--- src/rtl/laser_shot_sequencer_if.sv ---
// Register-file side of the laser shot sequencer: burst configuration,
// start/abort commands and the per-burst status the register file reads back.
interface laser_shot_sequencer_if #(
    parameter int CW = 27,
    parameter int SW = 16
);
    logic          start;
    logic          abort;
    logic [1:0]    cfg_mode;
    logic [SW-1:0] cfg_shots;
    logic [CW-1:0] cfg_charge_len;
    logic [CW-1:0] cfg_pulse_len;
    logic [CW-1:0] cfg_holdoff;

    logic          busy;
    logic          done;
    logic          aborted;
    logic          timeout;
    logic          cfg_err;
    logic [SW-1:0] shot_idx;
    logic [SW-1:0] cmp_hits;

    // The register file issues commands and configuration, reads status.
    modport master (
        output start, abort, cfg_mode, cfg_shots, cfg_charge_len, cfg_pulse_len, cfg_holdoff,
        input  busy, done, aborted, timeout, cfg_err, shot_idx, cmp_hits
    );

    // The sequencer consumes commands and configuration, produces status.
    modport slave (
        input  start, abort, cfg_mode, cfg_shots, cfg_charge_len, cfg_pulse_len, cfg_holdoff,
        output busy, done, aborted, timeout, cfg_err, shot_idx, cmp_hits
    );
endinterface

--- src/rtl/laser_shot_sequencer.sv ---
// Laser shot sequencer: runs a burst of CHARGE -> FIRE -> HOLDOFF shots.
// FIRE ends on a fixed length, on a synchronized comparator rising edge, or
// on whichever comes first; comparator-only firing is capped at MAX_FIRE cycles.
module laser_shot_sequencer #(
    parameter int CW       = 27,
    parameter int SW       = 16,
    parameter int MAX_FIRE = 4095
) (
    input  logic                    avms_clk,
    input  logic                    avms_reset,
    laser_shot_sequencer_if.slave   regs,
    input  logic                    comparator,
    output logic                    laser_charge,
    output logic                    laser_en
);

    typedef enum logic [1:0] {
        IDLE    = 2'd0,
        CHARGE  = 2'd1,
        FIRE    = 2'd2,
        HOLDOFF = 2'd3
    } state_t;

    localparam logic [1:0]    MODE_LEN     = 2'b00;
    localparam logic [1:0]    MODE_CMP     = 2'b01;
    localparam logic [1:0]    MODE_EITHER  = 2'b10;
    localparam logic [1:0]    MODE_RSVD    = 2'b11;
    localparam logic [CW-1:0] FIRE_CAP_LD  = CW'(MAX_FIRE - 1);
    localparam logic [SW-1:0] COUNT_MAX    = '1;

    state_t        state;
    logic [CW-1:0] cnt;
    logic [1:0]    mode_q;
    logic [SW-1:0] shots_q;
    logic [CW-1:0] charge_ld;
    logic [CW-1:0] pulse_ld;
    logic [CW-1:0] holdoff_ld;

    logic cmp_s1;
    logic cmp_s2;
    logic cmp_d;
    logic cmp_edge;
    logic cnt_zero;
    logic fire_done;
    logic fire_hit;
    logic fire_to;

    // A zero length behaves as one cycle; the counter holds length-1 so
    // every state lasts exactly max(len,1) cycles.
    function automatic logic [CW-1:0] len_load(input logic [CW-1:0] len);
        return (len == '0) ? '0 : len - CW'(1);
    endfunction

    function automatic logic [SW-1:0] sat_inc(input logic [SW-1:0] val);
        return (val == COUNT_MAX) ? COUNT_MAX : val + SW'(1);
    endfunction

    assign cmp_edge = cmp_s2 & ~cmp_d;
    assign cnt_zero = (cnt == '0);

    // Two-flop synchronizer plus a delayed copy for rising-edge detection.
    always_ff @(posedge avms_clk or posedge avms_reset) begin
        if (avms_reset) begin
            cmp_s1 <= 1'b0;
            cmp_s2 <= 1'b0;
            cmp_d  <= 1'b0;
        end else begin
            cmp_s1 <= comparator;
            cmp_s2 <= cmp_s1;
            cmp_d  <= cmp_s2;
        end
    end

    // Decide how the current FIRE cycle ends; an edge takes priority over
    // expiry so an edge in the expiry cycle still counts as a hit.
    always_comb begin
        fire_done = 1'b0;
        fire_hit  = 1'b0;
        fire_to   = 1'b0;
        case (mode_q)
            MODE_CMP: begin
                if (cmp_edge) begin
                    fire_done = 1'b1;
                    fire_hit  = 1'b1;
                end else if (cnt_zero) begin
                    fire_done = 1'b1;
                    fire_to   = 1'b1;
                end
            end
            MODE_EITHER: begin
                fire_hit  = cmp_edge;
                fire_done = cmp_edge | cnt_zero;
            end
            default: begin
                fire_done = cnt_zero;
            end
        endcase
    end

    // Burst FSM; the laser pins and busy are registered alongside the state.
    always_ff @(posedge avms_clk or posedge avms_reset) begin
        if (avms_reset) begin
            state         <= IDLE;
            cnt           <= '0;
            mode_q        <= MODE_LEN;
            shots_q       <= '0;
            charge_ld     <= '0;
            pulse_ld      <= '0;
            holdoff_ld    <= '0;
            laser_charge  <= 1'b0;
            laser_en      <= 1'b0;
            regs.busy     <= 1'b0;
            regs.done     <= 1'b0;
            regs.aborted  <= 1'b0;
            regs.timeout  <= 1'b0;
            regs.cfg_err  <= 1'b0;
            regs.shot_idx <= '0;
            regs.cmp_hits <= '0;
        end else begin
            regs.done <= 1'b0;
            if (!cnt_zero) begin
                cnt <= cnt - CW'(1);
            end

            if (state != IDLE && regs.abort) begin
                state        <= IDLE;
                laser_charge <= 1'b0;
                laser_en     <= 1'b0;
                regs.busy    <= 1'b0;
                regs.done    <= 1'b1;
                regs.aborted <= 1'b1;
            end else begin
                case (state)
                    IDLE: begin
                        if (regs.start && !regs.abort) begin
                            if (regs.cfg_mode == MODE_RSVD) begin
                                regs.cfg_err <= 1'b1;
                            end else begin
                                mode_q        <= regs.cfg_mode;
                                shots_q       <= (regs.cfg_shots == '0) ? SW'(1) : regs.cfg_shots;
                                charge_ld     <= len_load(regs.cfg_charge_len);
                                pulse_ld      <= len_load(regs.cfg_pulse_len);
                                holdoff_ld    <= len_load(regs.cfg_holdoff);
                                cnt           <= len_load(regs.cfg_charge_len);
                                regs.shot_idx <= '0;
                                regs.cmp_hits <= '0;
                                regs.aborted  <= 1'b0;
                                regs.timeout  <= 1'b0;
                                regs.cfg_err  <= 1'b0;
                                state         <= CHARGE;
                                laser_charge  <= 1'b1;
                                regs.busy     <= 1'b1;
                            end
                        end
                    end
                    CHARGE: begin
                        if (cnt_zero) begin
                            state        <= FIRE;
                            laser_charge <= 1'b0;
                            laser_en     <= 1'b1;
                            cnt          <= (mode_q == MODE_CMP) ? FIRE_CAP_LD : pulse_ld;
                        end
                    end
                    FIRE: begin
                        if (fire_done) begin
                            state         <= HOLDOFF;
                            laser_en      <= 1'b0;
                            cnt           <= holdoff_ld;
                            regs.shot_idx <= sat_inc(regs.shot_idx);
                            if (fire_hit) begin
                                regs.cmp_hits <= sat_inc(regs.cmp_hits);
                            end
                            if (fire_to) begin
                                regs.timeout <= 1'b1;
                            end
                        end
                    end
                    HOLDOFF: begin
                        if (cnt_zero) begin
                            if (regs.shot_idx < shots_q) begin
                                state        <= CHARGE;
                                laser_charge <= 1'b1;
                                cnt          <= charge_ld;
                            end else begin
                                state     <= IDLE;
                                regs.busy <= 1'b0;
                                regs.done <= 1'b1;
                            end
                        end
                    end
                    default: begin
                        state        <= IDLE;
                        laser_charge <= 1'b0;
                        laser_en     <= 1'b0;
                        regs.busy    <= 1'b0;
                    end
                endcase
            end
        end
    end

endmodule

--- src/flat_wrapper.sv ---
// flat-port wrapper written by rule: the top's interface ports become plain ports
module laser_shot_sequencer_flat 
#(
    parameter int CW       = 27,
    parameter int SW       = 16,
    parameter int MAX_FIRE = 4095
)
  (avms_clk, avms_reset, comparator, laser_charge, laser_en, regs_start, regs_abort, regs_cfg_mode, regs_cfg_shots, regs_cfg_charge_len, regs_cfg_pulse_len, regs_cfg_holdoff, regs_busy, regs_done, regs_aborted, regs_timeout, regs_cfg_err, regs_shot_idx, regs_cmp_hits);
  laser_shot_sequencer_if #(.CW(CW), .SW(SW)) regs_i ();
  input  logic avms_clk;
  input  logic avms_reset;
  input  logic comparator;
  output logic laser_charge;
  output logic laser_en;
  input wire logic [$bits(regs_i.start)-1:0] regs_start;
  input wire logic [$bits(regs_i.abort)-1:0] regs_abort;
  input wire logic [$bits(regs_i.cfg_mode)-1:0] regs_cfg_mode;
  input wire logic [$bits(regs_i.cfg_shots)-1:0] regs_cfg_shots;
  input wire logic [$bits(regs_i.cfg_charge_len)-1:0] regs_cfg_charge_len;
  input wire logic [$bits(regs_i.cfg_pulse_len)-1:0] regs_cfg_pulse_len;
  input wire logic [$bits(regs_i.cfg_holdoff)-1:0] regs_cfg_holdoff;
  output wire logic [$bits(regs_i.busy)-1:0] regs_busy;
  output wire logic [$bits(regs_i.done)-1:0] regs_done;
  output wire logic [$bits(regs_i.aborted)-1:0] regs_aborted;
  output wire logic [$bits(regs_i.timeout)-1:0] regs_timeout;
  output wire logic [$bits(regs_i.cfg_err)-1:0] regs_cfg_err;
  output wire logic [$bits(regs_i.shot_idx)-1:0] regs_shot_idx;
  output wire logic [$bits(regs_i.cmp_hits)-1:0] regs_cmp_hits;
  assign regs_i.start = regs_start;
  assign regs_i.abort = regs_abort;
  assign regs_i.cfg_mode = regs_cfg_mode;
  assign regs_i.cfg_shots = regs_cfg_shots;
  assign regs_i.cfg_charge_len = regs_cfg_charge_len;
  assign regs_i.cfg_pulse_len = regs_cfg_pulse_len;
  assign regs_i.cfg_holdoff = regs_cfg_holdoff;
  assign regs_busy = regs_i.busy;
  assign regs_done = regs_i.done;
  assign regs_aborted = regs_i.aborted;
  assign regs_timeout = regs_i.timeout;
  assign regs_cfg_err = regs_i.cfg_err;
  assign regs_shot_idx = regs_i.shot_idx;
  assign regs_cmp_hits = regs_i.cmp_hits;
  laser_shot_sequencer #(.CW(CW), .SW(SW), .MAX_FIRE(MAX_FIRE)) u_core (.avms_clk(avms_clk), .avms_reset(avms_reset), .regs(regs_i), .comparator(comparator), .laser_charge(laser_charge), .laser_en(laser_en));
endmodule
--- config.mk ---
export PLATFORM = ihp-sg13g2
export DESIGN_NAME = laser_shot_sequencer_flat
export DESIGN_NICKNAME = d
export VERILOG_FILES = /design/src/rtl/laser_shot_sequencer_if.sv /design/src/rtl/laser_shot_sequencer.sv /design/src/flat_wrapper.sv
export SDC_FILE = /design/constraint.sdc
export NUM_CORES = 1
export LEC_CHECK = 0
export BUFFER_PORTS_ARGS = -buffer_cell sg13g2_buf_2
export CAP_MARGIN = 10
export CORE_MARGIN = 24
export CORE_UTILIZATION = 55
export DETAILED_ROUTE_END_ITERATION = 10
export PLACE_DENSITY = 0.78
export SLEW_MARGIN = 20
export SYNTH_ARGS = -nofsm -noshare
export SYNTH_HDL_FRONTEND = slang
export SYNTH_SLANG_ARGS = --single-unit
--- constraint.sdc ---
create_clock -name avms_clk -period 6.2 [get_ports avms_clk]
set_clock_uncertainty 0.05 [all_clocks]
set_input_delay 1.86 -clock avms_clk [delete_from_list [all_inputs] [get_ports avms_clk]]
set_output_delay 1.86 -clock avms_clk [all_outputs]
set_load 0.01 [all_outputs]
==> Word-level counts from Yosys, hierarchy flattened <==
Cells that the tools add are included.
{ "totals": {"ff_bits": 170, "latch_bits": 0, "ram_bits": 0, "rom_bits": 0, "in_bits": 104, "output_inout_bits": 39, "word_cells": 143, "memories": 0} }
{ "classes": {"n_addsub": 6, "n_mul": 0, "n_div": 0, "order_cmp": 1, "eq_ne": 21, "shift": 0, "muxes": 65, "bitwise_logic": 5, "reduce_logical": 26} }
{ "ops": {"columns": ["operator", "count"], "rows": [
  ["$mux W27", 12],
  ["$mux W16", 8],
  ["$logic_not A27 Y1", 4],
  ["$pmux W27 S4", 1],
  ["$sub A27 B1 Y27 const B", 4],
  ["$pmux W16 S2", 2],
  ["$add A16 B1 Y16 const B", 2],
  ["$eq A16 B16 Y1 const B", 2],
  ["$mux W1", 29],
  ["$reduce_and A6 Y1", 3],
  ["$logic_not A16 Y1", 1],
  ["$lt A16 B16 Y1", 1],
  ["$ne A3 B1 Y1 const B", 5],
  ["$reduce_and A5 Y1", 3],
  ["$mux W2", 6],
  ["$ne A2 B1 Y1 const B", 5],
  ["$pmux W1 S2", 5],
  ["$reduce_and A3 Y1", 3],
  ["$eq A2 B2 Y1 const B", 4],
  ["$pmux W2 S4", 1],
  ["$reduce_bool A2 Y1", 4],
  ["$ne A3 B2 Y1 const B", 2],
  ["$reduce_bool A3 Y1", 2],
  ["$eq A2 B1 Y1 const B", 2],
  ["other kinds (10)", 13]
]} }

==> Longest topological paths before layout <==
Gate-level depths: netlist (run 1).
{ "logic_depth": {"word_depth": 7, "ltp_mapped": 11, "mapped_depth_nobuf": 7} }

==> Worst setup path after synthesis (run 1) <==
OpenSTA, ideal clock, no wires.
{ "synth_timing": {"path_kind": "input-to-reg", "start": "input regs_cfg_charge_len[0]", "end": "register u_core.cnt[22]", "setup_ns": 0.127, "t_arrival_ns": 3.161, "required_ns": 6.023, "slack_ns": 2.862, "path_stages": 10, "n_path_buf": 3, "cell_sequence": "buf_2 -> or4_1 -> buf_2 -> or3_1 -> buf_1 -> nor3_1 -> mux2_1 -> and2_1 -> nand3b_1 -> nand3b_1"} }
{ "synth_between": {"elab_chain_cells": 6, "elab_cells_between_ends": 7, "cone_classes": "add/sub: 1; mux: 5; reduce/logical: 1"} }
{ "synth_lines": {"columns": ["element", "line_no", "rtl"], "rows": [
  ["start, declared", "flat_wrapper.sv:19", "input wire logic [$bits(regs_i.cfg_charge_len)-1:0] regs_cfg_charge_len;"],
  ["$sub A27 B1 Y27 or $logic_not A27 Y1 (tied branches)", "laser_shot_sequencer.sv:51", "return (len == '0) ? '0 : len - CW'(1);"],
  ["$mux W27 (*)", "laser_shot_sequencer.sv:51", null],
  ["$mux W27 (*)", "laser_shot_sequencer.sv:136", "if (regs.cfg_mode == MODE_RSVD) begin"],
  ["$mux W27 (*)", "laser_shot_sequencer.sv:135", "if (regs.start && !regs.abort) begin"],
  ["$pmux W27 S4 (*)", "laser_shot_sequencer.sv:133", "case (state)"],
  ["$mux W27 (*)", "laser_shot_sequencer.sv:125", "if (state != IDLE && regs.abort) begin"],
  ["end signal, assigned", "laser_shot_sequencer.sv:122", "cnt <= cnt - CW'(1);"],
  ["end signal, assigned", "laser_shot_sequencer.sv:144", "cnt <= len_load(regs.cfg_charge_len);"],
  ["end signal, assigned", "laser_shot_sequencer.sv:161", "cnt <= (mode_q == MODE_CMP) ? FIRE_CAP_LD : pulse_ld;"],
  ["end, declared", "laser_shot_sequencer.sv:32", "logic [CW-1:0] cnt;"]
]} }
Mark *: on every way between the ends. The rest lies on a longest branch, timed or not.
A chain may end at the register's enable or synchronous reset.

==> Worst setup path after layout (run 1) <==
{ "layout_timing": {"start": "input regs_cfg_holdoff[4]", "end": "register u_core.holdoff_ld[1]"} }
{ "layout_between": {"elab_chain_cells": 2} }
{ "layout_lines": {"columns": ["element", "line_no", "rtl"], "rows": [
  ["start, declared", "flat_wrapper.sv:21", "input wire logic [$bits(regs_i.cfg_holdoff)-1:0] regs_cfg_holdoff;"],
  ["$logic_not A27 Y1", "laser_shot_sequencer.sv:51", null],
  ["$mux W27", "laser_shot_sequencer.sv:51", null],
  ["end signal, assigned", "laser_shot_sequencer.sv:143", "holdoff_ld <= len_load(regs.cfg_holdoff);"],
  ["end, declared", "laser_shot_sequencer.sv:37", "logic [CW-1:0] holdoff_ld;"]
]} }
No other way between the ends.

==> flow_summary.yaml, run 1 <==
status:
  run_status: "complete, but fails checks"
  violations: "fanout limit"
setup_path:
  end_kind: "register"
  slowest_delay_ns: 0.35
  cp-start-kind: "input pin"
  crit_required_ns: 6.40
  worstPathArrival_ns: 3.92
  timing.rr.start: "u_core.cnt[4]$_DFF_PP0_"
  worst_r2r_endpoint: "u_core.cnt[4]$_DFF_PP0_"
  cp_top_family: "simple AND/OR/NAND/NOR gates"
  path_depth: 10
  critPathBufInv: 3
  cp_cell_sequence: "buf_2 -> nor4_1 -> nand4_1 -> or4_1 -> nor3_2 -> and2_1 -> buf_1 -> buf_1 -> nor3_1 -> a21o_1"
  timing.reg2reg.setup_slack_ns: 3.54
  crit_top_cell: "buf_1"
  crit_fanout: 8
  rr_worst_depth: 9
  critPathKind: "input pin to register"
  critPathSlowestCell: "nand4_1"
timing:
  min_period_ns: 3.72
  setup_tns_ns: 0
  hold_viol_final: 0
  period_share_pct: 60.0
  finalMaxSlewViolations: 0
  fmax_mhz: 269
  tightest_slew_ns: 0.487
  relSlewSlack_pct: 80.6
  setup_viol: 0
  timing.hold.ws_ns: 0.152
  rsz0062_at_grt: "false"
  drv_fanout: 1
clock_tree:
  postCtsSetupBuffers: 0
  cts_sinks: 170
  clk_path_buf_depth: 3
  clk_latency_ns: 0.37
  hold_buffers: 0
  cts_buffers: 49
  clk_pin_slew_ns: 0.03
  htreeDepth: 5
  cts_root_buf: "buf_8"
  cts_tree: "done"
  ctsResizeCount: 0
pwr:
  power.leakage_nw: 890
  internal_power_mw: 2.74
  p_sw_share_pct: 20.3
  switchingPower_mw: 0.697
  pwr-share-clk_pct: 33.1
  ir_drop_v: 0.00357
  power_frac_comb_pct: 12.7
  p_seq_share_pct: 54.2
  power.density_nw_per_um2: 161
cells_and_area:
  final_cell_mix: "o21ai_1 (177), dfrbpq_1 (170), buf_2 (142), buf_1 (99), nand2_1 (92)"
  layoutNonFillerInstCount: 1447
  num-nets-final: 1543
  drive_gt1_share_pct: 13.9
  area_growth_pct: 14.3
  antenna_cells: 0
  final_common_cell: "o21ai_1"
  fill_cells: 1670
grt:
  grt_start_max_net_pins: 17
  grt_pass1_wl_um: 64600
  grt_antenna_before_repair: 0
  grt-ovfl-total: 0
  grt_usage_pct: 10.1
  grt_pass1_vias: 9626
min_path:
  hold-path-endpoint: "u_core.cmp_d$_DFF_PP0_"
  hold_class: "register to register"
  holdPathStages: 0
  min-delay-start: "u_core.cmp_s2$_DFF_PP0_"
floorplan:
  coreArea_um2: 33400
  die_x_um: 233
  pin_count: 143
  start_util_pct: 56.1
  n_tap_cell: 0
  fp.dieArea_um2: 54100
  core.rowCount: 48
  die_y_um: 233
routing:
  firstDrtPassIters: 4
  drt_iter0_markers: 670
  drc_errors: 0
  vias: 9656
  ant_nets: 0
  drt_wl_total_um: 42300
  avgRoutedWirePerCell_um: 29.3
  vias_per_cell: 6.67
logic_synthesis:
  synth_area_um2: 18800
  synth_cell_types: 34
  synth_nets: 1347
  syn_avg_cell_area_um2: 15.1
  yosys_warnings: 1
  seq_area_frac_synth_pct: 44.4
  ys_seq_elements: 170
  netlist_instances: 1243
flow_run:
  drv_cap: 0
placed_design:
  dp_cells: 1388
  port_buffers: 142
  hpwl_um: 33500
  place.gp.congestion: 0.554
-- worst register-to-register path: cells and delay by family, from the launching register on --
kind | cells | stage delay, ns
and+or+nand+nor | 4 | 1.41
buffers and inverters | 3 | 0.68
DFF | 1 | 0.21
AOI/OAI and AO/OA | 2 | 0.19
-- registers in the layout, summed over array words and instances, names as in the netlist, 2 cells and up --
| signal | count |
|---|---|
| u_core.cnt | 27 |
| u_core.charge_ld | 27 |
| u_core.regs.cmp_hits | 16 |
| u_core.holdoff_ld | 27 |
| u_core.shots_q | 16 |
| u_core.mode_q | 2 |
| u_core.state | 2 |
| u_core.pulse_ld | 27 |
| u_core.regs.shot_idx | 16 |
-- metrics by stage --
| step | util, % | setup WS (ns) | cell area, µm² | power, mW |
|---|---|---|---|---|
| after floorplan | - | 1.19 | 18800 | 2.17 |
| after global placement | 59.4 | 2.25 | 19900 | 2.29 |
| after detailed placement | 59.4 | 2.14 | 19900 | 2.30 |
| after CTS | 64.1 | 2.54 | 21400 | 3.44 |
| after global routing | 64.1 | 2.35 | 21400 | 3.56 |
| final | 64.1 | 2.48 | 21400 | 3.44 |
-- cell type report --
class                      count  area (µm²)  area share (%)
multi-input combinational    921        9230            43.1
sequential                   170        8330            38.9
timing repair buffer         241        2010            9.37
clock buffer                  49        1500            7.02
inverter                      56         305            1.42
clock inverter                10        54.4           0.254
-- cells by family after synthesis --
logic type,after synthesis,share of synthesized area [%]
AOI/OAI and AO/OA,354,18.9
xor gates and xnor gates,59,4.57
buffers and inverters,152,6.37
DFF,170,44.4
muxes,18,1.75
and+or+nand+nor,490,24.0
-- cells in the mapped netlist --
master / n / area (µm²)
nor3_2: 3 / 49.0
nand4_1: 9 / 98.0
nor2_2: 1 / 10.9
a21o_1: 54 / 686
nor2b_1: 47 / 426
buf_2: 24 / 218
a21oi_1: 80 / 726
nand2_1: 92 / 668
buf_8: 6 / 142
or4_1: 15 / 218
dfrbpq_1: 170 / 8330
mux2_1: 17 / 308
and3_1: 9 / 114
nand3b_1: 4 / 50.8
xor2_1: 26 / 377
mux2_2: 1 / 20.0
a22oi_1: 27 / 293
xnor2_1: 33 / 479
and2_1: 27 / 245
nor4_1: 28 / 305
a221oi_1: 16 / 232
or2_1: 25 / 227
nor2_1: 72 / 523
inv_1: 56 / 305
buf_1: 59 / 428
nand3_1: 36 / 327
and4_1: 4 / 58.1
nand2b_2: 1 / 14.5
or3_1: 15 / 191
nor3_1: 61 / 553
nor4_2: 4 / 87.1
o21ai_1: 177 / 1610
buf_4: 7 / 102
nand2b_1: 37 / 336
-- metal layers --
metal   GRT usage [%]  up-vias  wire length, µm
Metal1              -     4880                -
Metal4              0        4             1490
Metal5              0        -               21
Metal2           24.3     4483            20800
Metal3           17.0      289            20000
-- how the worst max path moves through the flow --
stage,startpoint,to
after floorplan,avms_reset,u_core.charge_ld[0]$_DFFE_PP0P_
after global placement,regs_cfg_holdoff[4],u_core.holdoff_ld[5]$_DFFE_PP0P_
after detailed placement,regs_cfg_holdoff[4],u_core.holdoff_ld[6]$_DFFE_PP0P_
after CTS,regs_cfg_holdoff[4],u_core.holdoff_ld[1]$_DFFE_PP0P_
after global routing,regs_cfg_holdoff[4],u_core.holdoff_ld[1]$_DFFE_PP0P_
final,regs_cfg_holdoff[4],u_core.holdoff_ld[1]$_DFFE_PP0P_
-- power by group through the flow --
stage / registers, mW / logic [mW] / clock network [mW]
CTS: 1.86 / 0.432 / 1.14
finish: 1.87 / 0.436 / 1.14
detailed placement: 1.88 / 0.427 / 0
global placement: 1.87 / 0.419 / 0
global route: 1.88 / 0.483 / 1.19
floorplan: 1.85 / 0.322 / 0
(Power assumes the default switching activity.)
==> run 2, diff against run 1 <==
--- a/config.mk
+++ b/config.mk
@@ -5,6 +5,7 @@
 export SDC_FILE = /design/constraint.sdc
 export NUM_CORES = 1
 export LEC_CHECK = 0
+export ABC_AREA = 1
 export BUFFER_PORTS_ARGS = -buffer_cell sg13g2_buf_2
 export CAP_MARGIN = 10
 export CORE_MARGIN = 24
==> constraint.sdc (replaced) <==
create_clock -name avms_clk -period 3.45 [get_ports avms_clk]
set_clock_uncertainty 0.05 [all_clocks]
set_input_delay 1.035 -clock avms_clk [delete_from_list [all_inputs] [get_ports avms_clk]]
set_output_delay 1.035 -clock avms_clk [all_outputs]
set_load 0.01 [all_outputs]
==> run 2 against run 1 <==
  * The run still ends with fanout limit unresolved
  * Clock-buffer cell count unchanged
  * Sequential share of layout area is essentially flat
  * Register-to-register slack got worse by 3.2 ns
  * Critical path depth is 8 higher
  * Hold slack got worse by 0.0059 ns
  * Via count is 0.32% higher
  * Global-route usage fell by 0.46 points
  * Cell count up 11%
  * Sequential power is 110% higher
  * Critical endpoint is now u_core.cnt[21]$_DFF_PP0_
==> flow_summary.yaml, run 2 <==
status:
  run_status: "complete, but fails checks"
  violations: "fanout limit"
logic_synthesis:
  ys_seq_elements: 170
  syn_avg_cell_area_um2: 13.6
  synth_nets: 1460
  yosys_warnings: 1
  synth_area_um2: 18400
  netlist_instances: 1356
  synth.top_cell.area_share_pct: 45.3
  synth_cell_types: 32
  synth_top_cell_by_area: "dfrbpq_1"
  seq_area_frac_synth_pct: 45.3
  ys.flop_type: "dfrbpq_1"
  synth_area_leaders: "dfrbpq_1 (45%), nand2_1 (14%), o21ai_1 (7.3%), inv_1 (4.7%), nand3_1 (4.0%)"
  synth_common_cells: "nand2_1 (344), dfrbpq_1 (170), inv_1 (158)"
  synth_most_common_cell: "nand2_1"
timing:
  relSlewSlack_pct: 81.2
  min_period_ns: 3.07
  setup_tns_ns: 0
  fmax_mhz: 325
  finalMaxSlewViolations: 0
  drv_fanout: 1
  period_share_pct: 89.1
  rsz0062_at_grt: "false"
  tightest_slew_ns: 0.471
  setup_viol: 0
  hold_viol_final: 0
clock_tree:
  clk_pin_slew_ns: 0.03
  cts_sinks: 170
  clk_latency_ns: 0.37
  clk_path_buf_depth: 3
  cts_root_buf: "buf_8"
  hold_buffers: 0
  ctsResizeCount: 0
  postCtsSetupBuffers: 0
  htreeDepth: 5
  cts_buffers: 49
  cts_tree: "done"
pwr:
  ir_drop_v: 0.00638
  power.density_nw_per_um2: 358
  switchingPower_mw: 1.95
  p_seq_share_pct: 51.9
  internal_power_mw: 5.73
  p_sw_share_pct: 25.4
  pwr-share-clk_pct: 26.4
  power_frac_comb_pct: 21.7
  power.leakage_nw: 813
min_path:
  hold_class: "register to register"
setup_path:
  cp_top_family: "simple AND/OR/NAND/NOR gates"
  crit_required_ns: 3.65
  worstPathArrival_ns: 3.27
  cp-start-kind: "register"
  cp_cell_sequence: "nor2_2 -> nand2_1 -> nor2_2 -> nand2_1 -> nor2_2 -> and2_1 -> nand3_1 -> nor2_2 -> inv_1 -> nor2b_2 -> nand2_2 -> nor2b_1 -> nand2_2 -> nor2_2 -> buf_1 -> a22oi_1 -> a21oi_1 -> nand2b_1"
  critPathBufInv: 2
  crit_fanout: 8
  critPathKind: "register to register"
  crit_top_cell: "nor2_2"
  critPathSlowestCell: "nor2b_1"
  slowest_delay_ns: 0.27
  end_kind: "register"
routing:
  firstDrtPassIters: 4
  drc_errors: 0
  drt_wl_total_um: 39700
  avgRoutedWirePerCell_um: 24.7
  drt_iter0_markers: 582
  vias_per_cell: 6.02
  vias: 9687
  ant_nets: 0
floorplan:
  pin_count: 143
  die_x_um: 231
  core.rowCount: 47
  coreArea_um2: 32400
  start_util_pct: 56.7
  fp.dieArea_um2: 53300
  n_tap_cell: 0
  die_y_um: 231
cells_and_area:
  stdcell_area_um2: 21400
  antenna_cells: 0
  final_common_cell: "nand2_1"
  final_cell_mix: "nand2_1 (344), dfrbpq_1 (170), inv_1 (167), o21ai_1 (148), buf_2 (145)"
  drive_gt1_share_pct: 13.9
  multi_input_area_um2: 8630
  area_growth_pct: 16.6
  num-nets-final: 1704
  final-seq-area_um2: 8330
  fill_cells: 1644
grt:
  grt_start_max_net_pins: 17
  grt_pass1_wl_um: 61700
  grt_pass1_vias: 9564
  grt-ovfl-total: 0
  grt_usage_pct: 9.68
  grt_antenna_before_repair: 0
placed_design:
  hpwl_um: 31700
  port_buffers: 142
  placed_area_um2: 19900
  place.gp.congestion: 0.577
flow_run:
  drv_cap: 0
==> run 2: cell count changes after synthesis, sizes merged, moves of 23 or more <==
cell,before,now
a21o,54,9
a21oi,80,46
buf,96,53
inv,56,160
nand2,92,347
nand3,36,81
nor2,73,113
nor2b,47,14
nor4,32,9
o21ai,177,148
or2,25,1
==> run 2: power groups by stage <==
stage	clock network [mW]	logic (mW)	registers (mW)
5_1_grt	2.13	1.87	4.04
3_3_place_gp	0	1.58	3.98
2_1_floorplan	0	1.18	3.92
6_report	2.03	1.66	3.99
3_5_place_dp	0	1.63	4.00
4_1_cts	2.04	1.65	3.99
==> run 2: per-layer routing <==
metal | wire length, µm | vias up | global-route usage (%)
Metal2 | 18900 | 4345 | 22.8
Metal1 | - | 5006 | -
Metal4 | 1930 | 4 | 0.0644
Metal5 | 7 | - | 0
Metal3 | 18900 | 332 | 16.5
==> run 2: worst paths after layout <==
kind / endpoint / slack [ns] / startpoint / cells past startpoint
setup / recovery: u_core.cnt[21]$_DFF_PP0_ / 0.38 / u_core.cnt[0]$_DFF_PP0_ / 18
hold / removal: u_core.cmp_s2$_DFF_PP0_ / 0.15 / u_core.cmp_s1$_DFF_PP0_ / 0
setup reg to reg: u_core.cnt[21]$_DFF_PP0_ / 0.38 / u_core.cnt[0]$_DFF_PP0_ / 18
hold reg to reg: u_core.cmp_s2$_DFF_PP0_ / 0.15 / u_core.cmp_s1$_DFF_PP0_ / 0
max in group asynchronous: u_core.holdoff_ld[22]$_DFFE_PP0P_ / 1.60 / avms_reset / 6
min in group asynchronous: u_core.regs.cmp_hits[11]$_DFFE_PP0P_ / 0.87 / avms_reset / 2
==> run 2: cell families after synthesis <==
logic type | count (synthesis) | share of synthesized area, %
DFF | 170 | 45.3
xor gates and xnor gates | 59 | 4.66
AOI/OAI and AO/OA | 235 | 12.1
buffers and inverters | 213 | 7.77
muxes | 5 | 0.494
and+or+nand+nor | 674 | 29.7
==> run 2: layout make-up <==
class                      count  share of cell area (%)
clock buffer                  49                    7.02
clock inverter                10                   0.254
inverter                     160                    4.09
multi-input combinational    973                    40.2
sequential                   170                    38.8
timing repair buffer         246                    9.56
==> run 2: per-stage QoR <==
step	total power, mW	instances	utilization [%]	setup WS [ns]	hold WS, ns
3_5_place_dp	5.63	1549	61.3	0.219	0.141
3_3_place_gp	5.57	1549	61.3	0.314	0.138
5_1_grt	8.04	1608	66.2	0.0579	0.160
2_1_floorplan	5.10	1356	-	0.519	0.134
4_1_cts	7.68	1608	66.2	0.373	0.148
6_report	7.68	1608	66.2	0.377	0.146
==> run 3, diff against run 2 <==
--- a/config.mk
+++ b/config.mk
@@ -11,8 +11,9 @@
 export CORE_MARGIN = 24
 export CORE_UTILIZATION = 55
 export DETAILED_ROUTE_END_ITERATION = 10
-export PLACE_DENSITY = 0.78
+export PLACE_DENSITY_LB_ADDON = 0.12
 export SLEW_MARGIN = 20
 export SYNTH_ARGS = -nofsm -noshare
 export SYNTH_HDL_FRONTEND = slang
 export SYNTH_SLANG_ARGS = --single-unit
+export TNS_END_PERCENT = 20
==> run 3 against run 2 <==
  * The run still ends with fanout limit unresolved
  * Power down 0.40%
  * Global-route usage down 0.16 points
  * Cell count down 0.12%
  * Final area about the same
  * Die area unchanged
  * Largest cell class unchanged
  * Largest power group unchanged
  * Highest routed layer is now Metal4
==> flow_summary.yaml, run 3 (synthesized netlist as in run 2, its figures left out) <==
clock_tree:
  cts_root_buf: "buf_8"
  cts_buffers: 49
  htreeDepth: 5
  clk_latency_ns: 0.37
  hold_buffers: 0
  clk_pin_slew_ns: 0.03
  ctsResizeCount: 0
  postCtsSetupBuffers: 0
  cts_sinks: 170
  cts_tree: "done"
  clk_path_buf_depth: 3
cells_and_area:
  antenna_cells: 0
  area_growth_pct: 16.6
  num-nets-final: 1702
  stdcell_area_um2: 21400
  final_common_cell: "nand2_1"
  layoutNonFillerInstCount: 1606
  multi_input_area_um2: 8630
  fin_util_pct: 66.1
  drive_gt1_share_pct: 13.9
  final_cell_mix: "nand2_1 (344), dfrbpq_1 (170), inv_1 (167), o21ai_1 (148), buf_2 (146)"
  fill_cells: 1730
  final-seq-area_um2: 8330
timing:
  setup_viol: 0
  finalMaxSlewViolations: 0
  hold_viol_final: 0
  fmax_mhz: 338
  finalWorstSetupSlack_ns: 0.495
  rsz0062_at_grt: "false"
  relSlewSlack_pct: 79.7
  setup_tns_ns: 0
  drv_fanout: 1
  min_period_ns: 2.96
  period_share_pct: 85.7
  tightest_slew_ns: 0.509
routing:
  wl_metal3_um: 18600
  vias: 9411
  vias_per_cell: 5.86
  drt_wl_total_um: 38800
  firstDrtPassIters: 4
  ant_nets: 0
  metal4_length_um: 1080
  drc_errors: 0
  wirelength_metal2_um: 19100
  drt_iter0_markers: 434
  avgRoutedWirePerCell_um: 24.1
pwr:
  power.leakage_nw: 798
  power.density_nw_per_um2: 357
  ir_drop_v: 0.0107
floorplan:
  start_util_pct: 56.7
  pin_count: 143
  coreArea_um2: 32400
  die_x_um: 231
  core.rowCount: 47
  n_tap_cell: 0
  die_y_um: 231
  fp.dieArea_um2: 53300
flow_run:
  drv_cap: 0
setup_path:
  end_kind: "register"
  worstPathArrival_ns: 3.16
  cp-start-kind: "register"
  crit_fanout: 8
  crit_required_ns: 3.65
  critPathKind: "register to register"
placed_design:
  dpl_worst_slack_ns: 0.145
  port_buffers: 142
  placed_area_um2: 19900
  place.gp.congestion: 0.558
  dp_cells: 1547
  hpwl_um: 30800
grt:
  grt_start_max_net_pins: 17
  grt_pass1_wl_um: 60700
  grt_usage_pct: 9.52
  grt-ovfl-total: 0
  grt_pass1_vias: 9620
  grt_antenna_before_repair: 0
status:
  violations: "fanout limit"
  run_status: "complete, but fails checks"
min_path:
  hold_class: "register to register"
-- run 3: cell count changes in the layout (fill, tap and decap cells not counted) --
cell / change
buf_1: -3
buf_2: +1
-- run 3: per-layer routing --
layer / share of wire (%) / vias to the layer above / GRT usage (%)
Metal1: - / 4997 / -
Metal3: 48 / 207 / 16.3
Metal4: 2.8 / 0 / 0
Metal2: 49 / 4207 / 22.4
Metal5: 0 / - / 0
-- run 3: area by class of cell --
class	count	share of cell area [%]
multi-input combinational	973	40.3
sequential	170	38.9
timing repair buffer	244	9.50
clock buffer	49	7.02
inverter	160	4.09
clock inverter	10	0.254
-- run 3: path summary, 6_finish.rpt --
path                       cells past startpoint                     from  slack [ns]                             endpoint
max in group asynchronous                      6               avms_reset        1.62       u_core.pulse_ld[7]$_DFFE_PP0P_
setup reg to reg                              18  u_core.cnt[0]$_DFF_PP0_        0.49             u_core.cnt[24]$_DFF_PP0_
setup / recovery                              18  u_core.cnt[0]$_DFF_PP0_        0.49             u_core.cnt[24]$_DFF_PP0_
hold reg to reg                                0  u_core.cmp_s1$_DFF_PP0_        0.16              u_core.cmp_s2$_DFF_PP0_
min in group asynchronous                      2               avms_reset        0.86  u_core.regs.cmp_hits[8]$_DFFE_PP0P_
hold / removal                                 0  u_core.cmp_s1$_DFF_PP0_        0.16              u_core.cmp_s2$_DFF_PP0_
-- run 3: stage by stage --
step | power [mW] | hold slack (ns)
after floorplan | 5.10 | 0.134
after global placement | 5.57 | 0.149
after detailed placement | 5.62 | 0.149
after CTS | 7.66 | 0.159
after global routing | 8.02 | 0.166
final | 7.65 | 0.155
-- run 3: power by group --
part	internal, mW	switching, mW
combinational	0.651	0.992
sequential	3.70	0.284
clock	1.38	0.643
-- run 3: worst max-delay path, cell delays in order, from the launching register on --
cell and delay [ns]:
dfrbpq_1 0.20, nor2_2 0.08, nand2_1 0.10, nor2_2 0.11, nand2_1 0.10, nor2_2 0.12
and2_1 0.18, nand3_1 0.22, nor2_2 0.12, inv_1 0.08, nor2b_2 0.11, nand3_1 0.19
buf_1 0.16, buf_1 0.16, buf_1 0.19, nor3_1 0.37, nand2_1 0.12, a21oi_1 0.10
nand2b_1 0.08
